<file path="config.mk">
export PLATFORM = ihp-sg13g2
export DESIGN_NAME = apb_reg_slave
export DESIGN_NICKNAME = d
export VERILOG_FILES = /design/src/rtl/apb_pkg.sv /design/src/rtl/apb_regfile.sv /design/src/rtl/apb_reg_slave.sv
export SDC_FILE = /design/constraint.sdc
export NUM_CORES = 1
export LEC_CHECK = 0
export ABC_AREA = 1
export ABC_CLOCK_PERIOD_IN_PS = 10500
export BUFFER_PORTS_ARGS = -buffer_cell sg13g2_buf_2
export CAP_MARGIN = 10
export CORE_AREA = 18 18 239 242
export CTS_CLUSTER_DIAMETER = 100
export DETAILED_ROUTE_END_ITERATION = 16
export DIE_AREA = 0 0 257 260
export GPL_ROUTABILITY_DRIVEN = 0
export GPL_TIMING_DRIVEN = 0
export HOLD_SLACK_MARGIN = 0.06
export PLACE_DENSITY = 0.95
export SLEW_MARGIN = 20
export SYNTH_ARGS = -nofsm -noshare
export SYNTH_HDL_FRONTEND = slang
export SYNTH_SLANG_ARGS = --single-unit
</file>
<file path="constraint.sdc">
create_clock -name PCLK -period 10.5 [get_ports PCLK]
set_clock_uncertainty 0.05 [all_clocks]
set_input_delay 1.575 -clock PCLK [delete_from_list [all_inputs] [get_ports PCLK]]
set_output_delay 1.575 -clock PCLK [all_outputs]
set_load 0.02 [all_outputs]
</file>
<file path="src/rtl/apb_pkg.sv">
// apb_pkg: shared FSM encoding, address decode and error constants for the APB register slave
package apb_pkg;
  typedef enum logic {IDLE = 1'b0, ACCESS = 1'b1} state_e;
  localparam int APB_ADDR_LSB = 2;
  localparam logic [1:0] ERR_NONE     = 2'd0;
  localparam logic [1:0] ERR_MISALIGN = 2'd1;
  localparam logic [1:0] ERR_RANGE    = 2'd2;
endpackage

</file>
<file path="src/rtl/apb_regfile.sv">
// apb_regfile: register bank with one write port, a combinational read mux and a flat contents bus
module apb_regfile #(
  parameter int data_width = 32,
  parameter int num_regs   = 8,
  parameter int idx_w      = $clog2(num_regs)
) (
  input  logic                           clk_i,
  input  logic                           rst_ni,
  input  logic                           we_i,
  input  logic [idx_w-1:0]               waddr_i,
  input  logic [data_width-1:0]          wdata_i,
  input  logic [idx_w-1:0]               raddr_i,
  output logic [data_width-1:0]          rdata_o,
  output logic [num_regs*data_width-1:0] regs_o
);
  logic [num_regs*data_width-1:0] regs_q;
  // registers clear on reset and take write data only on a qualified write
  always_ff @(posedge clk_i or negedge rst_ni)
    if (!rst_ni) regs_q <= '0;
    else if (we_i) regs_q[int'(waddr_i)*data_width +: data_width] <= wdata_i;
  assign rdata_o = regs_q[int'(raddr_i)*data_width +: data_width];
  assign regs_o  = regs_q;
endmodule

</file>
<file path="src/rtl/apb_reg_slave.sv">
// apb_reg_slave: APB completer with programmable wait states in front of a register bank
module apb_reg_slave
  import apb_pkg::*;
#(
  parameter int addr_width  = 32,
  parameter int data_width  = 32,
  parameter int num_regs    = 8,
  parameter int wait_states = 1
) (
  input  logic                           PCLK,
  input  logic                           PRESET,
  input  logic                           PSEL,
  input  logic                           PENABLE,
  input  logic                           PWRITE,
  input  logic [addr_width-1:0]          PADDR,
  input  logic [data_width-1:0]          PWDATA,
  output logic [data_width-1:0]          PRDATA,
  output logic                           PREADY,
  output logic                           PSLVERR,
  output logic [num_regs*data_width-1:0] regs_q
);
  localparam int idx_w = $clog2(num_regs);
  state_e                state_q, state_d;
  logic [3:0]            cnt_q, cnt_d;
  logic [idx_w-1:0]      idx_q, idx_d;
  logic                  write_q, write_d, err_q, err_d;
  logic [data_width-1:0] wdata_q, wdata_d, prdata_d, rdata;
  logic                  pready_d, pslverr_d, setup, we, rst_n;
  logic [1:0]            err_code, rst_sync_q;
  // reset asserts immediately and releases two clean edges later
  always_ff @(posedge PCLK or negedge PRESET)
    if (!PRESET) rst_sync_q <= '0;
    else rst_sync_q <= {rst_sync_q[0], 1'b1};
  assign rst_n    = rst_sync_q[1];
  assign setup    = (state_q == IDLE) && PSEL && !PENABLE;
  assign err_code = (PADDR[1:0] != 2'b00) ? ERR_MISALIGN :
                    (|(PADDR >> (APB_ADDR_LSB + idx_w))) ? ERR_RANGE : ERR_NONE;
  // next state: latch on setup, count down waits, finish or abort back to IDLE
  always_comb begin
    state_d  = state_q;
    cnt_d    = cnt_q;
    idx_d    = idx_q;
    write_d  = write_q;
    wdata_d  = wdata_q;
    err_d    = err_q;
    pready_d = 1'b0;
    we       = 1'b0;
    if (state_q == IDLE) begin
      if (setup) begin
        state_d  = ACCESS;
        cnt_d    = 4'(wait_states);
        idx_d    = PADDR[APB_ADDR_LSB +: idx_w];
        write_d  = PWRITE;
        wdata_d  = PWDATA;
        err_d    = err_code != ERR_NONE;
        pready_d = (wait_states == 0);
      end
    end else if (!PSEL || PREADY) begin
      state_d = IDLE;
      cnt_d   = 4'd0;
      we      = PSEL && PENABLE && PREADY && write_q && !err_q;
    end else begin
      cnt_d    = cnt_q - 4'd1;
      pready_d = cnt_q == 4'd1;
    end
  end
  // the response is prepared the edge before PREADY rises, from the values being latched
  assign prdata_d  = (pready_d && !write_d && !err_d) ? rdata : '0;
  assign pslverr_d = pready_d && err_d;
  // FSM, latched request and registered response outputs
  always_ff @(posedge PCLK or negedge rst_n)
    if (!rst_n) begin
      state_q <= IDLE;
      cnt_q   <= '0;
      idx_q   <= '0;
      write_q <= 1'b0;
      wdata_q <= '0;
      err_q   <= 1'b0;
      PREADY  <= 1'b0;
      PSLVERR <= 1'b0;
      PRDATA  <= '0;
    end else begin
      state_q <= state_d;
      cnt_q   <= cnt_d;
      idx_q   <= idx_d;
      write_q <= write_d;
      wdata_q <= wdata_d;
      err_q   <= err_d;
      PREADY  <= pready_d;
      PSLVERR <= pslverr_d;
      PRDATA  <= prdata_d;
    end
  apb_regfile #(.data_width(data_width), .num_regs(num_regs), .idx_w(idx_w)) u_regfile (
    .clk_i  (PCLK),
    .rst_ni (rst_n),
    .we_i   (we),
    .waddr_i(idx_q),
    .wdata_i(wdata_q),
    .raddr_i(idx_d),
    .rdata_o(rdata),
    .regs_o (regs_q)
  );
endmodule

</file>
==> results of run 1 <==
[synthesized netlist by cell type (all sizes together)]
cell	number	area [um2]
xnor2	2	29.03
nand2b	215	1989
nor2	27	214.1
tiehi	1	7.258
buf	127	1303
a21oi	2	18.14
nand2	455	3328
inv	96	529.8
a22oi	2	21.70
dfrbpq	334	16360
nor2b	33	303.0
nand3	231	2096
nand3b	1	12.70
nor3	5	52.62
and2	1	9.072
nand4	2	21.77
o21ai	289	2622
mux2	1	18.14
[cell usage in the layout, fill, tap and decap left out, drive strengths merged]
| cell | count |
|---|---|
| a21oi | 2 |
| a22oi | 2 |
| and2 | 1 |
| buf | 721 |
| dfrbpq | 334 |
| inv | 97 |
| mux2 | 1 |
| nand2 | 455 |
| nand2b | 215 |
| nand3 | 231 |
| nand3b | 1 |
| nand4 | 2 |
| nor2 | 27 |
| nor2b | 33 |
| nor3 | 5 |
| o21ai | 289 |
| tiehi | 1 |
| xnor2 | 2 |
[sequential cells by signal (all words and copies together), names as in the netlist]
register          count
PRDATA               32
PREADY                1
PSLVERR               1
cnt_q                 4
err_q                 1
idx_q                 3
rst_sync_q            2
state_q               1
u_regfile.regs_o    256
wdata_q              32
write_q               1
[kinds of logic after synthesis]
| family | Yosys count | synth area share |
|---|---|---|
| flip-flops | 334 | 0.5655 |
| buffers and inverters | 223 | 0.06333 |
| multiplexers | 1 | 0.0006270 |
| AND/OR/NAND/NOR | 970 | 0.2773 |
| other | 1 | 0.0002508 |
| XOR/XNOR | 2 | 0.001003 |
| AO/OA/AOI/OAI | 293 | 0.09198 |
[path summary, 6_finish.rpt]
check	start	to	slack (ps)	cells after the start
max in group asynchronous	rst_sync_q[1]	u_regfile.regs_o[216]	9000	4
worst min register to register	rst_sync_q[0]	rst_sync_q[1]	140	0
min in group asynchronous	rst_sync_q[1]	u_regfile.regs_o[79]	740	2
worst min-delay path	rst_sync_q[0]	rst_sync_q[1]	140	0
worst max-delay path	PSEL	PRDATA[29]	6890	16
worst max register to register	state_q	PRDATA[29]	8030	14
[final cells by class]
class,instances,area [um2]
Buffer,127,1303
Timing Repair Buffer,537,4547
Sequential cell,334,16360
Fill cell,1987,13260
Tie cell,1,7.258
Multi-Input combinational cell,1266,10730
Inverter,96,529.8
Clock buffer,57,2390
Clock inverter,1,7.258
[stage by stage]
stage	setup slack (ps)	total power, mW	hold slack [ps]	utilization	std cells
final	6889	3.349	144.9	0.7302	2419
after global routing	6854	3.406	153.1	0.7302	2419
after CTS	6973	3.315	147.6	0.7302	2419
after detailed placement	6649	2.224	140.2	0.6814	2361
after global placement	2831	2.208	138.9	0.6550	2182
after floorplan	4506	2.082	133.6	-	1824
[report_power, final]
group	internal [mW]	switching, mW	total [mW]
logic	0.145	0.296	0.441
clock network	0.724	0.386	1.11
registers	1.77	0.0291	1.80
total	2.64	0.712	3.35
[per-layer routing]
layer,share of wire,vias to the layer above,global-route usage,wire [um]
Metal4,0.14,105,0.04511,13700
Metal5,0.0070,-,0,676
Metal3,0.42,1596,0.2793,41010
Metal1,-,7378,-,-
Metal2,0.43,7951,0.4282,41720
==> results.json, run 1 <==
{
  "core_um2": 49140,
  "final_area_um2": 35880,
  "syn_area_um2": 28940,
  "grt_use_total": 0.1836,
  "cts_buffers": 51,
  "powerDensity_nw_per_um2": 93.33,
  "cts_setup_buffers": 0,
  "slew_violations": 0,
  "io_pins": 359,
  "worstPathArrival_ps": 3760,
  "final_layout_size_suffix_gt1_frac": 0.2137,
  "cts_htree_levels": 3,
  "die_area_um2": 66820,
  "critPathMaxStageDelay_ps": 310,
  "syn_avg_cell_area_um2": 15.86,
  "rows": 59,
  "grt_max_degree": 9,
  "drv_fanout": 0,
  "leakage_nw": 1127,
  "clock.fmax_mhz": 276.9,
  "path_buf_inv": 9,
  "drc": 0,
  "ys_seq_area_frac": 0.5655,
  "cts_buffer_depth": 3,
  "routedWlPerCell_um": 40.14,
  "detail_route.first_pass.iterations": 5,
  "syn2layout_area_growth_pct": 24.00,
  "postRouteAntennaNets": 0,
  "worst_slew_pin_slew_ps": 373.6,
  "antenna_found_initial": 0,
  "setup_tns_ps": 0,
  "fin_crit_sh": 0.3439,
  "crit_type": "in2reg",
  "crit_path_frequent_cell": "buf_1",
  "portBuffers": 358,
  "crit_slowest_cell": "buf_1",
  "start_kind": "input pin",
  "finalSetupViolCount": 0,
  "n_antenna_cell": 0,
  "final_net_count": 2483,
  "hold_buffers": 0,
  "root_buffer": "buf_8",
  "cts_tree": "built",
  "dieHeight_um": 260,
  "vias": 17030,
  "syn_nets": 1893,
  "first_global_vias": 15810,
  "crit_fanout": 8,
  "synth_cell_types": 27,
  "die_w_um": 257,
  "path_clk_slew_ps": 30,
  "start_util": 0.5889,
  "finalHoldViolCount": 0,
  "hold_class": "reg2reg",
  "grt-ovfl-total": 0,
  "irDropWorstVdd_mv": 2.586,
  "grt_pass1_wl_um": 136500,
  "taps": 0,
  "dpl-instance-area_um2": 33480,
  "cts_sinks": 334,
  "slew_headroom": 0.8510,
  "drv_cap": 0,
  "min_period_ps": 3611,
  "crit_chain": "buf_2, inv_2, nor2_2, nand3_1, buf_1, nand2_2, buf_4, buf_1, buf_8, buf_1, buf_8, buf_1, nand2b_2, nand3_1, nand3_1, nor2b_1",
  "ys_seq_elements": 334,
  "outcome": "completed",
  "place.detailed.hpwl_um": 75310,
  "clock_latency_ps": 320,
  "routed_via_density": 7.040,
  "drt-total-wl_um": 97110,
  "critPathTopFamily": "buffers and inverters",
  "yosys_warnings": 1,
  "worst_setup_path_end_kind": "flip-flop",
  "cts_resized": 0,
  "crit_required_ps": 10650,
  "synthCells": 1824,
  "grt_setup_unrepaired": "false",
  "drt_iter0_markers": 2007
}
No activity file was read; power rests on OpenSTA's default activity.
==> run 2: changes to the inputs <==
--- a/config.mk
+++ b/config.mk
@@ -6,17 +6,17 @@
 export NUM_CORES = 1
 export LEC_CHECK = 0
 export ABC_AREA = 1
-export ABC_CLOCK_PERIOD_IN_PS = 10500
+export ABC_CLOCK_PERIOD_IN_PS = 3000
 export BUFFER_PORTS_ARGS = -buffer_cell sg13g2_buf_2
 export CAP_MARGIN = 10
-export CORE_AREA = 18 18 239 242
+export CORE_AREA = 18 18 260 263
 export CTS_CLUSTER_DIAMETER = 100
 export DETAILED_ROUTE_END_ITERATION = 16
-export DIE_AREA = 0 0 257 260
+export DIE_AREA = 0 0 278 281
 export GPL_ROUTABILITY_DRIVEN = 0
 export GPL_TIMING_DRIVEN = 0
 export HOLD_SLACK_MARGIN = 0.06
-export PLACE_DENSITY = 0.95
+export PLACE_DENSITY = 0.85
 export SLEW_MARGIN = 20
 export SYNTH_ARGS = -nofsm -noshare
 export SYNTH_HDL_FRONTEND = slang
==> constraint.sdc (replaced) <==
create_clock -name PCLK -period 3 [get_ports PCLK]
set_clock_uncertainty 0.05 [all_clocks]
set_input_delay 0.45 -clock PCLK [delete_from_list [all_inputs] [get_ports PCLK]]
set_output_delay 0.45 -clock PCLK [all_outputs]
set_load 0.02 [all_outputs]
==> run 2 against run 1 <==
  * Critical endpoint unchanged
  * Largest cell class unchanged
  * Cell count unchanged
  * Global-route usage down 2.9 points
  * Highest routed layer unchanged
  * Register-to-register slack worse by 7500 ps
==> results.json, run 2 (synthesized netlist as in run 1, its figures left out) <==
{
  "die_area_um2": 78120,
  "grt_setup_unrepaired": "false",
  "drt-total-wl_um": 95800,
  "routed_via_density": 6.766,
  "grt_use_total": 0.1550,
  "die_w_um": 278,
  "dp_cells": 2361,
  "grt-ovfl-total": 0,
  "stdcell_count": 2419,
  "crit_required_ps": 3160,
  "worstPathArrival_ps": 2630,
  "leakage_nw": 1663,
  "slew_headroom": 0.8574,
  "dp_slack_ps": 294.3,
  "detail_route.first_pass.iterations": 5,
  "crit_type": "reg2reg",
  "clock.fmax_mhz": 404.3,
  "powerDensity_nw_per_um2": 325.6,
  "core_um2": 58410,
  "hold_slack_ps": 146.2,
  "reg2reg_slack_ps": 530,
  "antenna_found_initial": 0,
  "taps": 0,
  "vias": 16370,
  "min_period_ps": 2474,
  "drt_iter0_markers": 1651,
  "grt_pass1_wl_um": 133700,
  "outcome": "completed",
  "rows": 64,
  "setup_slack_ps": 526.3,
  "clock_latency_ps": 330,
  "cts_sinks": 334,
  "cts_buffers": 51,
  "grt_max_degree": 9,
  "start_kind": "flip-flop",
  "setup_tns_ps": 0,
  "largest_register_ffs": 256,
  "final_net_count": 2483,
  "finalCoreUtilization": 0.6143,
  "syn2layout_area_growth_pct": 24.00,
  "io_pins": 359,
  "root_buffer": "buf_8",
  "cts_setup_buffers": 0,
  "finalHoldViolCount": 0,
  "hold_buffers": 0,
  "mostFrequentLayoutCell": "nand2_1",
  "drv_cap": 0,
  "path_clk_slew_ps": 30,
  "total_power_mw": 11.68,
  "cts_htree_levels": 3,
  "slew_violations": 0,
  "layout_common_cells": "nand2_1, buf_2, dfrbpq_1",
  "fin_crit_sh": 0.8246,
  "cts_resized": 0,
  "n_antenna_cell": 0,
  "start_util": 0.4954,
  "finalSetupViolCount": 0,
  "crit_fanout": 8,
  "portBuffers": 358,
  "place.detailed.hpwl_um": 76630,
  "worst_slew_pin_slew_ps": 357.5,
  "drv_fanout": 0,
  "routedWlPerCell_um": 39.60,
  "postRouteAntennaNets": 0,
  "irDropWorstVdd_mv": 5.633,
  "drc": 0,
  "hold_class": "reg2reg",
  "cts_tree": "built",
  "final_layout_size_suffix_gt1_frac": 0.2141,
  "worst_setup_path_end_kind": "flip-flop",
  "dpl-instance-area_um2": 33480,
  "final_area_um2": 35880,
  "dieHeight_um": 281,
  "cts_buffer_depth": 3,
  "first_global_vias": 15290
}
## run 2: area by class of cell
cell class / instances / area (um2)
Fill cell: 2935 / 22530
Sequential cell: 334 / 16360
Multi-Input combinational cell: 1266 / 10730
Timing Repair Buffer: 537 / 4547
Clock buffer: 57 / 2390
Buffer: 127 / 1303
Inverter: 96 / 529.8
Clock inverter: 1 / 7.258
Tie cell: 1 / 7.258
## run 2: power by group
group	total, mW	internal, mW	switching, mW
Combinational	1.52	0.508	1.01
Sequential	6.28	6.19	0.0912
Clock	3.89	2.53	1.36
## run 2: final timing paths
check / to / cells after the start / start
max: PRDATA[29] / 14 / state_q
min: rst_sync_q[1] / 0 / rst_sync_q[0]
max reg2reg: PRDATA[29] / 14 / state_q
min reg2reg: rst_sync_q[1] / 0 / rst_sync_q[0]
max in group asynchronous: u_regfile.regs_o[244] / 4 / rst_sync_q[1]
min in group asynchronous: rst_sync_q[0] / 1 / PRESET
## run 2: per-layer routing
layer / up-vias / wire length (um) / track usage
Metal1: 7380 / - / -
Metal2: 7776 / 44380 / 0.3781
Metal3: 1153 / 41200 / 0.2404
Metal4: 59 / 9484 / 0.01443
Metal5: - / 732 / 0.001238
## run 2: critical path, cell delays in order (launching register included)
cell and delay [ps]:
dfrbpq_1 240, inv_1 130, nand2_2 130, nand2_2 150, nand2_2 50, buf_4 90
buf_1 200, buf_8 140, buf_1 290, buf_8 170, buf_1 290, nand2b_2 90
nand3_1 60, nand3_1 170, nor2b_1 120
==> run 3: changes to the inputs <==
--- a/config.mk
+++ b/config.mk
@@ -5,18 +5,18 @@
 export SDC_FILE = /design/constraint.sdc
 export NUM_CORES = 1
 export LEC_CHECK = 0
-export ABC_AREA = 1
-export ABC_CLOCK_PERIOD_IN_PS = 3000
+export ABC_AREA = 0
+export ABC_CLOCK_PERIOD_IN_PS = 2000
 export BUFFER_PORTS_ARGS = -buffer_cell sg13g2_buf_2
 export CAP_MARGIN = 10
-export CORE_AREA = 18 18 260 263
+export CORE_AREA = 18 18 276 279
 export CTS_CLUSTER_DIAMETER = 100
 export DETAILED_ROUTE_END_ITERATION = 16
-export DIE_AREA = 0 0 278 281
+export DIE_AREA = 0 0 294 297
 export GPL_ROUTABILITY_DRIVEN = 0
 export GPL_TIMING_DRIVEN = 0
 export HOLD_SLACK_MARGIN = 0.06
-export PLACE_DENSITY = 0.85
+export PLACE_DENSITY = 0.84
 export SLEW_MARGIN = 20
 export SYNTH_ARGS = -nofsm -noshare
 export SYNTH_HDL_FRONTEND = slang
==> constraint.sdc (replaced) <==
create_clock -name PCLK -period 2 [get_ports PCLK]
set_clock_uncertainty 0.05 [all_clocks]
set_input_delay 0.3 -clock PCLK [delete_from_list [all_inputs] [get_ports PCLK]]
set_output_delay 0.3 -clock PCLK [all_outputs]
set_load 0.02 [all_outputs]
==> run 3 against run 2 <==
  * Combinational power increased by 45%
  * Clock-buffer cell count unchanged
  * Synthesized area increased by 16%
  * Setup slack got worse by 500 ps
  * Critical path type unchanged
==> results.json, run 3 <==
{
  "dieHeight_um": 297,
  "worst_slew_pin_slew_ps": 342.0,
  "core_um2": 66250,
  "start_kind": "flip-flop",
  "synth_commonest_cells": "dfrbpq_1, mux2_1, nand3_1",
  "place.detailed.hpwl_um": 90500,
  "syn_area_um2": 33450,
  "largest_register_ffs": 256,
  "crit_chain": "buf_4, buf_8, buf_2, inv_2, buf_8, buf_2, buf_1, buf_1, nand3_1, nand4_1, and4_1",
  "crit_required_ps": 2160,
  "irDropWorstVdd_mv": 11.32,
  "slew_violations": 0,
  "total_power_mw": 17.36,
  "worst_setup_path_end_kind": "flip-flop",
  "dp_slack_ps": -573.3,
  "dr.max_layer_used": "Metal5",
  "clock_latency_ps": 340,
  "fin_crit_sh": 0.9854,
  "detail_route.first_pass.iterations": 5,
  "routed_via_density": 7.557,
  "clock.fmax_mhz": 507.4,
  "ys.flop_type": "dfrbpq_1",
  "routedWlPerCell_um": 44.64,
  "grt_max_degree": 9,
  "postRouteAntennaNets": 0,
  "stdcell_count": 2485,
  "vias": 18780,
  "synthCells": 1818,
  "wl_metal2_um": 46740,
  "synth_top_area_share": 0.4893,
  "powerDensity_nw_per_um2": 424.1,
  "grt_setup_unrepaired": "false",
  "worstPathArrival_ps": 2130,
  "crit_type": "reg2reg",
  "dp_cells": 2426,
  "syn_avg_cell_area_um2": 18.40,
  "cts_htree_levels": 3,
  "n_antenna_cell": 0,
  "taps": 0,
  "drt_iter0_markers": 2317,
  "path_clk_slew_ps": 30,
  "min_period_ps": 1971,
  "drc": 0,
  "rows": 68,
  "crit_slowest_cell": "nand4_1",
  "critPathMaxStageDelay_ps": 230,
  "yosysTopAreaCell": "dfrbpq_1",
  "crit_fanout": 8,
  "die_area_um2": 87320,
  "cts_buffers": 51,
  "cts_tree": "built",
  "ys_seq_area_frac": 0.4893,
  "die_w_um": 294,
  "metal3_length_um": 47000,
  "final_net_count": 2549,
  "start_util": 0.5048,
  "portBuffers": 355,
  "final_layout_size_suffix_gt1_frac": 0.2249,
  "syn_nets": 1887,
  "setup_slack_ps": 29.10,
  "mostFrequentLayoutCell": "buf_2",
  "hold_class": "in2reg",
  "cts_buffer_depth": 3,
  "leakage_nw": 1901,
  "layout_common_cells": "buf_2, buf_1, dfrbpq_1",
  "antenna_found_initial": 0,
  "grt_use_total": 0.1611,
  "ys_seq_elements": 334,
  "drv_fanout": 0,
  "syn2layout_area_growth_pct": 22.38,
  "cts_setup_buffers": 0,
  "first_global_vias": 17780,
  "grt_pass1_wl_um": 155700,
  "grt-ovfl-total": 0,
  "netlist_top_cells_area": "dfrbpq_1, mux2_1, and4_1",
  "finalSetupViolCount": 0,
  "drv_cap": 0,
  "finalHoldViolCount": 0,
  "synth_cell_types": 32,
  "yosysMostFrequentCell": "dfrbpq_1",
  "drt-total-wl_um": 110900,
  "outcome": "completed",
  "slew_headroom": 0.8636,
  "yosys_warnings": 1,
  "cts_sinks": 334,
  "io_pins": 359,
  "metal4_wirelength_um": 16110,
  "root_buffer": "buf_8"
}
run 3: through the flow:
stage                     setup TNS (ps)  utilization  hold WS, ps  area (um2)
after floorplan                  -413360            -        133.6       33450
after global placement           -704790       0.5535        136.6       36670
after detailed placement          -14340       0.5812        138.0       38510
after CTS                              0       0.6175        62.85       40910
after global routing                   0       0.6178        66.82       40930
final                                  0       0.6178        103.5       40930
run 3: cell families after synthesis:
kind of cell | count (synthesis) | synth area share
simple gates | 728 | 0.2172
flops | 334 | 0.4893
mux | 291 | 0.1579
buf+inv | 291 | 0.08285
compound gates | 172 | 0.05219
xor+xnor | 1 | 0.0004340
other cells | 1 | 0.0002170
run 3: critical path: cells and delay by family, from the launching register on:
kind / cells / cell delay, ps
buf+inv: 8 / 1110
flops: 1 / 170
simple gates: 3 / 490
run 3: final timing paths:
kind                                from                     to  slack, ps  depth (start not counted)
min in group asynchronous         PRESET          rst_sync_q[1]        450                          2
max reg2reg                     idx_q[0]              PRDATA[0]         30                         11
min reg2reg                rst_sync_q[0]          rst_sync_q[1]        140                          0
max                             idx_q[0]              PRDATA[0]         30                         11
min                           PWDATA[19]            wdata_q[19]        100                          2
max in group asynchronous  rst_sync_q[1]  u_regfile.regs_o[199]        230                          5
run 3: timing repair:
action / CTS / global route
setup endpoints to repair: 31 / 62
hold buffers: 0 / 1
resized for setup: 5 / 3
hold endpoints to repair: 0 / 2
run 3: metal layers:
metal | vias up | global-route usage
Metal5 | - | 0.001905
Metal4 | 123 | 0.04226
Metal1 | 8144 | -
Metal3 | 1711 | 0.2454
Metal2 | 8801 | 0.3693
run 3: area by class of cell:
type                    count  area, um2
plain buffers             221       2386
clock buffers              57       2390
clock inverters             1      7.258
fillers                  3167      25320
inverters                  70      384.7
multi-input cells        1192      14310
flip-flops and latches    334      16360
tie cells                   1      7.258
repair buffers            609       5088
run 3: where the power goes:
part / internal, mW / switching, mW / total [mW]
Clock: 3.80 / 2.06 / 5.86
Sequential: 9.26 / 0.0360 / 9.30
Combinational: 0.665 / 1.53 / 2.20
Total: 13.7 / 3.63 / 17.4
